==> src/rtl/pll_reset_sequencer.sv <==
// PLL reset sequencer: brings up a PLL from the 12 MHz reference clock,
// waits for a stable synchronized lock, then releases downstream reset.
// Failed lock attempts are retried a bounded number of times before the
// block parks in FAULT until enable is dropped.
module pll_reset_sequencer #(
    parameter int RESET_CYCLES  = 16,
    parameter int LOCK_TIMEOUT  = 4096,
    parameter int STABLE_CYCLES = 256,
    parameter int MAX_RETRIES   = 3
) (
    input  logic       clock_in,
    input  logic       reset_n,
    input  logic       enable,
    input  logic       locked,
    output logic       pll_resetb,
    output logic       sys_reset_n,
    output logic       ready,
    output logic       fault,
    output logic [2:0] state,
    output logic [7:0] lock_loss_count
);

    typedef enum logic [2:0] {
        IDLE      = 3'd0,
        PLL_RESET = 3'd1,
        WAIT_LOCK = 3'd2,
        STABLE    = 3'd3,
        RUN       = 3'd4,
        FAULT     = 3'd5
    } state_t;

    // One shared cycle counter serves every timed state; it only ever holds
    // values up to (longest interval - 1), so it never wraps while in use.
    localparam int MAX_AB  = (RESET_CYCLES > LOCK_TIMEOUT) ? RESET_CYCLES : LOCK_TIMEOUT;
    localparam int MAX_CNT = (MAX_AB > STABLE_CYCLES) ? MAX_AB : STABLE_CYCLES;
    localparam int CNT_W   = $clog2(MAX_CNT);
    localparam int RETRY_W = (MAX_RETRIES < 2) ? 1 : $clog2(MAX_RETRIES + 1);

    localparam logic [CNT_W-1:0]   RESET_LAST   = CNT_W'(RESET_CYCLES - 1);
    localparam logic [CNT_W-1:0]   TIMEOUT_LAST = CNT_W'(LOCK_TIMEOUT - 1);
    localparam logic [CNT_W-1:0]   STABLE_LAST  = CNT_W'(STABLE_CYCLES - 1);
    localparam logic [RETRY_W-1:0] RETRY_LIMIT  = RETRY_W'(MAX_RETRIES);

    state_t               cur_state;
    state_t               next_state;
    logic [CNT_W-1:0]     cnt;
    logic [CNT_W-1:0]     next_cnt;
    logic [RETRY_W-1:0]   retries;
    logic [RETRY_W-1:0]   next_retries;
    logic [7:0]           next_llc;
    logic                 lock_meta;
    logic                 lock_s;

    assign state = cur_state;

    // Two-flop synchronizer for the raw PLL lock; only lock_s is used below.
    always_ff @(posedge clock_in or negedge reset_n) begin
        if (!reset_n) begin
            lock_meta <= 1'b0;
            lock_s    <= 1'b0;
        end else begin
            lock_meta <= locked;
            lock_s    <= lock_meta;
        end
    end

    // Next-state, counter, retry and lock-loss bookkeeping; enable=0 overrides all.
    always_comb begin
        next_state   = cur_state;
        next_cnt     = cnt;
        next_retries = retries;
        next_llc     = lock_loss_count;
        if (!enable) begin
            next_state   = IDLE;
            next_retries = '0;
        end else begin
            case (cur_state)
                IDLE: next_state = PLL_RESET;
                PLL_RESET: begin
                    if (cnt == RESET_LAST) next_state = WAIT_LOCK;
                    else                   next_cnt   = cnt + CNT_W'(1);
                end
                WAIT_LOCK: begin
                    if (lock_s) begin
                        next_state = STABLE;
                    end else if (cnt == TIMEOUT_LAST) begin
                        if (retries < RETRY_LIMIT) begin
                            next_retries = retries + RETRY_W'(1);
                            next_state   = PLL_RESET;
                        end else begin
                            next_state = FAULT;
                        end
                    end else begin
                        next_cnt = cnt + CNT_W'(1);
                    end
                end
                STABLE: begin
                    if (!lock_s)                 next_state = WAIT_LOCK;
                    else if (cnt == STABLE_LAST) next_state = RUN;
                    else                         next_cnt   = cnt + CNT_W'(1);
                end
                RUN: begin
                    if (!lock_s) begin
                        next_state = PLL_RESET;
                        if (lock_loss_count != 8'hFF) next_llc = lock_loss_count + 8'd1;
                    end
                end
                FAULT: next_state = FAULT;
                default: next_state = IDLE;
            endcase
        end
        if (next_state != cur_state) next_cnt = '0;
        if (next_state == RUN && cur_state != RUN) next_retries = '0;
    end

    // State, counters and outputs; outputs decode the next state so they
    // change on the same edge as the state they belong to.
    always_ff @(posedge clock_in or negedge reset_n) begin
        if (!reset_n) begin
            cur_state       <= IDLE;
            cnt             <= '0;
            retries         <= '0;
            lock_loss_count <= 8'd0;
            pll_resetb      <= 1'b0;
            sys_reset_n     <= 1'b0;
            ready           <= 1'b0;
            fault           <= 1'b0;
        end else begin
            cur_state       <= next_state;
            cnt             <= next_cnt;
            retries         <= next_retries;
            lock_loss_count <= next_llc;
            pll_resetb      <= (next_state == WAIT_LOCK) || (next_state == STABLE) ||
                               (next_state == RUN);
            sys_reset_n     <= (next_state == RUN);
            ready           <= (next_state == RUN);
            fault           <= (next_state == FAULT);
        end
    end

endmodule

==> config.mk <==
export PLATFORM = asap7
export DESIGN_NAME = pll_reset_sequencer
export DESIGN_NICKNAME = d
export VERILOG_FILES = /design/src/rtl/pll_reset_sequencer.sv
export SDC_FILE = /design/constraint.sdc
export NUM_CORES = 1
export LEC_CHECK = 0
export ABC_AREA = 1
export BUFFER_PORTS_ARGS = -buffer_cell BUFx4_ASAP7_75t_R
export CAP_MARGIN = 30
export CELL_PAD_IN_SITES_DETAIL_PLACEMENT = 0
export CELL_PAD_IN_SITES_GLOBAL_PLACEMENT = 2
export CORE_UTILIZATION = 45
export CORNER = TC
export DETAILED_ROUTE_END_ITERATION = 7
export PLACE_DENSITY_LB_ADDON = 0.05
export SLEW_MARGIN = 20
export SYNTH_ARGS = -nofsm -noshare
export SYNTH_HDL_FRONTEND = slang
export SYNTH_SLANG_ARGS = --single-unit
==> constraint.sdc <==
# times in ps, capacitances in fF
create_clock -name clock_in -period 893 [get_ports clock_in]
set_clock_uncertainty 15 [all_clocks]
set_input_delay 0 -clock clock_in [delete_from_list [all_inputs] [get_ports clock_in]]
set_output_delay 0 -clock clock_in [all_outputs]
set_load 2 [all_outputs]
==> results of run 1 <==
[per-stage QoR]
step	power (µW)	utilization [%]	worst slack (ps)
3_5_place_dp	38.2	53.0	507
4_1_cts	63.7	55.3	503
2_1_floorplan	36.2	-	543
5_1_grt	65.7	55.3	489
3_3_place_gp	38.1	53.0	511
6_report	63.0	55.3	502
[kinds of logic after synthesis]
group	synth area share (%)
and+or+nand+nor	33.3
AOI/OAI and AO/OA	13.1
buffers and inverters	7.00
DFF	39.3
xor gates and xnor gates	7.20
other	0.151
[power groups by stage]
stage	registers [µW]	clock network [µW]	logic [µW]
final	26.9	24.9	11.2
after floorplan	27.6	0	8.60
after global placement	27.8	0	10.3
after global routing	27.0	27.0	11.8
after CTS	26.9	25.5	11.2
after detailed placement	27.8	0	10.4
[flip-flops by register name (all words and copies together), names as in the netlist]
name,count
fault,1
retries,2
lock_loss_count,8
state,3
pll_resetb,1
lock_meta,1
lock_s,1
cnt,12
ready,1
[cells in the final DEF (no fill, tap or decap)]
| master | netlist | final |
|---|---|---|
| NAND2x2 | 5 | 5 |
| NOR2x2 | 3 | 3 |
| XOR2x2 | 9 | 9 |
| AND3x1 | 5 | 5 |
| BUFx4 | 0 | 18 |
| AND2x2 | 5 | 5 |
| AND3x4 | 1 | 1 |
| NOR3x2 | 10 | 10 |
| NOR3x1 | 4 | 4 |
| XNOR2x2 | 4 | 4 |
| OR3x1 | 7 | 7 |
| INVx5 | 2 | 2 |
| DFFASRHQNx1 | 30 | 30 |
| AO21x1 | 10 | 10 |
| AOI21x1 | 10 | 10 |
| NOR2x1 | 12 | 12 |
| NAND2x1 | 19 | 19 |
| TIEHIx1 | 1 | 30 |
| INVx2 | 1 | 1 |
| OA21x2 | 7 | 7 |
| INVx3 | 0 | 2 |
| OR2x2 | 1 | 1 |
| BUFx8 | 0 | 1 |
| INVx1 | 26 | 26 |
| OR4x1 | 1 | 1 |
| BUFx2 | 1 | 16 |
| NAND3x1 | 2 | 2 |
| OAI21x1 | 9 | 9 |
[final cells by class]
class | instances | share of cell area (%)
clock buffers | 6 | 1.56
flip-flops and latches | 30 | 32.8
well taps | 58 | 4.88
multi-input cells | 124 | 44.8
repair buffers | 29 | 7.62
clock inverters | 2 | 0.421
inverters | 29 | 4.04
tie cells | 30 | 3.79
[layer usage]
| metal | share of wire (%) | wire length (µm) | global-route usage [%] | vias to the layer above |
|---|---|---|---|---|
| M7 | 0 | 0 | 0 | - |
| M6 | 0 | 0 | 0 | 0 |
| M5 | 2.7 | 12 | 1.96 | 0 |
| M4 | 7.4 | 33 | 2.24 | 10 |
| M3 | 49 | 221 | 12.1 | 73 |
| M2 | 40 | 179 | 13.5 | 930 |
| M1 | - | - | - | 679 |
[what timing repair did]
item | in CTS | in global routing
hold buffers | 11 | 0
setup endpoints to repair | 0 | 0
resized for setup | 0 | 0
endpoints found under the hold margin | 40 | 0
[worst paths after layout]
kind / depth (start not counted) / endpoint / slack [ps]
max: 9 / cnt[7]$_DFFE_PN0P_ / 502
min: 4 / ready$_DFF_PN0_ / 2
max reg2reg: 9 / cnt[7]$_DFFE_PN0P_ / 502
min reg2reg: 1 / lock_s$_DFF_PN0_ / 28
max in group asynchronous: 4 / cnt[6]$_DFFE_PN0P_ / 827
min in group clock_in: 5 / lock_meta$_DFF_PN0_ / 5
[critical path, stage by stage (launching register included)]
cell and delay, ps:
DFFASRHQNx1 79, NOR2x2 29, NAND2x2 28, NOR2x2 25, AO21x1 29, NAND2x1 15
AOI21x1 20, XOR2x2 36, NAND2x2 68, NOR3x2 27
==> results, run 1 <==
- From synthesis to final layout, the design area changed by 19.5%.
- For this run, the number of Yosys warnings is 1.
- The count of buffers inserted at the top-level ports is 18.
- From left edge to right edge, the die measures 10.0 µm.
- Summed over all failing endpoints, the final setup total negative slack is 0 ps.
- The I/O pin count is 19.
- Once detailed placement completed, the half-perimeter wirelength came to 341 µm.
- Dividing the detail-routed via count by the number of cells gives 5.49.
- TritonCTS built the clock tree.
- The power share of the sequential group is 42.7%.
- Clock-pin slew was measured on the worst setup and hold paths at 31 ps.
- The worst max-slew margin expressed relative to the limit is 50.7%.
- The analysis attributes to net switching a power of 23.2 µW.
- The number of slew-limit violations in the final report is 0.
- Setup violations remaining at the end of the flow were counted as 0.
- The global placer's final weighted congestion is 0.566.
- Sequential cells were found to cover 39.3% of the synthesized design area.
- The first global-routing pass estimated 779 µm of wire.
- The share of power burned in combinational logic is 17.8%.
- Across all layers, the routed design uses 1,692 vias.
- The antenna diode count is 0.
- The floorplan step defined a die boundary enclosing 100 µm².
- The cell area after placement is 33.1 µm².
- The routed length per instance is 1.45 µm.
- The critical path in this run is classified as reg2reg.
- The initial standard-cell utilization of the core is 46.3%.
- The root buffer cell is BUFx2.
- The launching instance or port of the critical path is cnt[0]$_DFFE_PN0P_.
- The worst setup path is launched from a flip-flop.
- Clock latency on the worst-skew pair, taken at its later pin, is 51 ps.
- The y dimension of the die is 10.0 µm.
- The final non-filler cell total is 308.
- The proportion of total power due to net switching is 36.8%.
- The cell count after synthesis came out at 188.
- The share of the clock period used by the worst path is 43.8%.
- Setup repair after global routing left no endpoint under its margin.
- Of the cells placed in the final design, the portion with a size suffix greater than 1 is 34.0%.
- The DRC violation count after routing is 0.
- For this run, the detailed router's first-pass iteration total came to 3.
- The area taken by flip-flops and latches is 11.4 µm².
- The share of total power dissipated in the clock network is 39.6%.
- Hold timing on the final database bottoms out at a slack of 1.73 ps.
- The most frequent cell after synthesis is DFFASRHQNx1.
- The worst hold path class is in2async.
- The global-route total usage across every layer is 6.10%.
- Synthesis inferred 30 register bits.
- Once placement completed, the tool counted placed cells totaling 289.
- At the worst endpoint, the arrival time is 419 ps.
- The synthesized netlist occupies a cell area of 29.0 µm².
- The violation count after the first detailed-route iteration is 13.
- The average instance area after synthesis is 0.154 µm².
- The clock buffer count from CTS is 5.
- Entering global routing, the biggest net connects 31 pins.
- The H-tree generated during clock tree synthesis spans 2 levels.
- After routing the design area is 34.6 µm².
- The total count of hold-check failures in the final report is 0.
- For this run the aggregate overflow at the end of global routing stands at 0.
- The largest area contributor in the netlist is DFFASRHQNx1.
- Based on the critical path, the design can be clocked at up to 2560 MHz.
- The worst register-to-register path begins at cnt[0]$_DFFE_PN0P_.
- The via count of the first global-routing pass came to 1,698.
- The fraction of post-synthesis cell area in the top cell type by area is 39.3%.
- The final critical-path required period is 391 ps.
- The area of the core region is 62.6 µm².
- At the pin with the least slew margin, the transition time is 158 ps.
- The analysis attributes to cell leakage a power of 0.0264 µW.
- The clock drives 30 sinks.
- The maximum fanout encountered on the critical timing path is 12.
- The tool flagged a number of max-cap violations equal to 0.
- In the post-synthesis netlist, the biggest area contributors are DFFASRHQNx1 39%, NOR3x2 10%, NAND2x1 5.7%.
- The internal portion of the total power is 39.8 µW.
- The number of filler instances in the final layout is 341.
- Once detail routing completed, the nets flagged for antenna violations numbered 0.
- In this run the core area contains 29 standard-cell rows.
- The maximum number of buffers from clock root to sink is 2.
- By count the netlist is led by 30 x DFFASRHQNx1, 26 x INVx1, 19 x NAND2x1.
- The type of destination of the critical path is a flip-flop.
- In this run the power density over the cells is 1820 nW/µm².
- The net count reported at finish is 253.
- The most used flip-flop cell after synthesis is DFFASRHQNx1.
- Summing all multi-input logic gate instances after layout gives 15.5 µm².
- The largest voltage drop on the vdd net is 0.000572 V.
- The share of synthesized flip-flops with an asynchronous set or reset is 100%.
- The number of distinct library cells after synthesis is 28.
- The flow ran to the end, and the final reports show no timing, DRC or antenna violations.
- The routed design has 447 µm of wire.
- STA puts the critical path data required time at 921 ps.
- The post-CTS setup repair buffer count is 0.
Note: power is estimated with default switching activity, not from simulation.
==> run 2: changes to the inputs <==
--- a/config.mk
+++ b/config.mk
@@ -10,7 +10,7 @@
 export CAP_MARGIN = 30
 export CELL_PAD_IN_SITES_DETAIL_PLACEMENT = 0
 export CELL_PAD_IN_SITES_GLOBAL_PLACEMENT = 2
-export CORE_UTILIZATION = 45
+export CORE_UTILIZATION = 42
 export CORNER = TC
 export DETAILED_ROUTE_END_ITERATION = 7
 export PLACE_DENSITY_LB_ADDON = 0.05
==> constraint.sdc (replaced) <==
# times in ps, capacitances in fF
create_clock -name clock_in -period 360 [get_ports clock_in]
set_clock_uncertainty 15 [all_clocks]
set_input_delay 0 -clock clock_in [delete_from_list [all_inputs] [get_ports clock_in]]
set_output_delay 0 -clock clock_in [all_outputs]
set_load 2 [all_outputs]
==> run 2 against run 1 <==
Effect of this change: power grew to 2.7 times the previous value; clock power rose to 2.8 times the previous value; count of clock-buffer cells in the layout rose by 2; sequential power grew 150%; wire length is 2.0% higher; maximum frequency up 13%; cell area up 4.5%; non-clock buffer count up 13; final cell count up 4.9%; worst hold slack improved by 5.5 ps; largest power group is now the clock network.
==> results, run 2 (same netlist as run 1, synthesis figures left out) <==
- The largest register by flop count is cnt.
- The final non-filler cell total is 323 (+4.9%).
- In the layout the commonest cells are 30 x DFFASRHQNx1, 30 x TIEHIx1, 26 x INVx1.
- The minimum setup slack among reg-to-reg paths was 14 ps (-488 ps).
- The die width came to 10.3 µm (+2.8%).
- The final critical-path setup slack is 14.0 ps (-488 ps).
- The global-route total usage across every layer was 5.64% (-0.45 points).
- The arrival time at the worst endpoint came to 363 ps (-56 ps).
- The share of the clock period used by the worst path was 96.1% (+52 points).
- The net count reported at finish is 266 (+5.1%).
- The total length of routed M4 wires came to 27 µm (-18%).
- The leakage power is 0.0295 µW (+12%).
- The overflow left after global routing is 0 (unchanged).
- Compared with the post-synthesis result, the final layout area differs by 24.9%.
- The number of filler instances in the final layout was 360 (+5.6%).
- The run finished with clean final reports.
- The launching instance or port of the critical path is cnt[1]$_DFFE_PN0P_.
- The I/O pin count was 19 (unchanged).
- The routed length per instance is 1.41 µm (-2.7%).
- The global placer's final weighted congestion was 0.551 (-2.6%).
- The max-cap violation count came to 0 (unchanged).
- The y dimension of the die was 10.3 µm (+2.8%).
- The maximum number of buffers from clock root to sink is 2 (unchanged).
- The via count of the first global-routing pass is 1,770 (+4.2%).
- The minimum setup slack after placement is 14.7 ps (-492 ps).
- The first-pass GRT wire length is 791 µm (+1.5%).
- Setup repair after global routing left no endpoint under its margin.
- The clock buffer count from CTS was 5 (unchanged).
- The number of slew-limit violations in the final report is 0 (unchanged).
- CTS placed an instance of BUFx2 at the clock tree root.
- The standard-cell row count is 30 (+3.4%).
- The worst max-slew margin expressed relative to the limit was 58.9% (+8.3 points).
- The maximum operating frequency is 2890 MHz (+13%).
- The total of cells resized after clock tree synthesis is 0 (unchanged).
- The worst hold path class is in2reg.
- The total count of hold-check failures in the final report is 0 (unchanged).
- The maximum fanout encountered on the critical timing path is 6 (-6).
- The initial standard-cell utilization of the core came to 43.3% (-3.0 points).
- The total negative setup slack came to 0 ps (unchanged).
- The die footprint is 106 µm² (+5.7%).
- The total number of vias is 1,781 (+5.3%).
- The pin count of the biggest net entering global routing is 31 (unchanged).
- The count of cells along the worst register-to-register path is 10 (+1).
- The total power per unit cell area is 4680 nW/µm² (+160%).
- The worst setup path is captured at a flip-flop.
- The final critical-path required period is 346 ps (-45.3 ps).
- The DRC violation count after routing is 0 (unchanged).
- The number of nets still failing antenna checks after routing is 0 (unchanged).
- The cell count after placement was 304 (+5.2%).
- The aggregate routed wire length is 456 µm (+2.0%).
- The startpoint type of the worst setup path is a flip-flop.
- The number of iterations in the first detailed-routing pass was 3 (unchanged).
- The count of clock tree sinks was 30 (unchanged).
- The source of the worst register-to-register timing path is cnt[1]$_DFFE_PN0P_.
- The largest voltage drop on the vdd net is 0.00169 V (+200%).
- The endpoint required time on the critical path is 377 ps (-544 ps).
- The actual transition at the worst max-transition pin was 131 ps (-26.5 ps).
- The worst hold path begins at locked.
- The layout cell share with drive strength beyond 1 came to 37.3% (+3.3 points).
- The critical path endpoint is cnt[3]$_DFFE_PN0P_.
- The later-pin clock latency in the skew report is 50 ps (about the same).
- The antenna diode count is 0 (unchanged).
- The routed length on M3 came to 235 µm (+6.3%).
- The via-per-instance ratio was 5.51 (+0.37%).
- The area of the core region is 66.9 µm² (+6.9%).
- The count of buffers inserted at the top-level ports is 18 (unchanged).
- The worst register-to-register path ends at cnt[3]$_DFFE_PN0P_.
- The H-tree level count is 2 (unchanged).
- The detailed-routing wirelength on M2 is 184 µm (+2.8%).
- The critical setup path kind is reg2reg.
- The half-perimeter wire length after placement came to 357 µm (+4.7%).
- The post-CTS clock slew at the launch and capture registers of the worst setup and hold paths is 30 ps (about the same).
- The violation count after the first detailed-route iteration is 27 (+14).
- The flip-flop count of the largest register, all copies and words added is 12 (unchanged).
- The total of endpoints with negative setup slack in the final report is 0 (unchanged).
- TritonCTS built the clock tree.
==> run 2: worst max-delay path, cell delays in order, from the launching register on <==
cell	delay [ps]
DFFASRHQNx1	75
NOR2x2	25
NAND2x2	27
NOR2x2	24
AO21x1	29
NAND2x1	15
AOI21x1	13
XOR2x2	38
NAND2x2	17
BUFx6f	31
NOR3x2	13
==> run 2: layer usage <==
metal  up-vias  global-route usage, %  share of wire (%)
M5           0                   1.60                2.2
M1         705                      -                  -
M4          10                   1.95                5.9
M2        1000                   12.5                 40
M6           0                      0                  0
M3          66                   11.4                 52
M7           -                      0                  0
==> run 2: repair_timing <==
item	in CTS	in global routing
hold buffers	11	0
hold endpoints to repair	38	0
setup buffers	0	0
==> run 2: report_power, final <==
group | switching, µW | internal (µW)
sequential | 3.05 | 63.6
combinational | 19.0 | 12.9
clock | 33.3 | 37.6
==> run 2: layout make-up <==
type,instances,area (µm²),area share [%]
flip-flops and latches,30,11.4,31.4
inverters,29,1.40,3.87
multi-input cells,124,15.5,42.9
well taps,60,1.75,4.83
tie cells,30,1.31,3.63
clock buffers,8,0.816,2.26
repair buffers,42,4.01,11.1
==> run 2: how the worst min path moves through the flow <==
stage / endpoint / slack, ps / cells past startpoint
2_1_floorplan: cnt[0]$_DFFE_PN0P_ / -36 / 0
3_3_place_gp: lock_meta$_DFF_PN0_ / -2 / 1
3_5_place_dp: lock_meta$_DFF_PN0_ / -2 / 1
4_1_cts: lock_meta$_DFF_PN0_ / 5 / 5
5_1_grt: lock_meta$_DFF_PN0_ / 4 / 5
6_report: lock_meta$_DFF_PN0_ / 7 / 5
==> run 2: metrics by stage <==
step	util, %	power [µW]	instance area, µm²	hold slack, ps
floorplan	-	89.8	30.2	-36.2
global placement	51.7	98.3	34.6	-2.18
detailed placement	51.7	98.4	34.6	-2.40
CTS	54.1	171	36.2	4.89
global route	54.1	176	36.2	3.83
finish	54.1	170	36.2	7.24
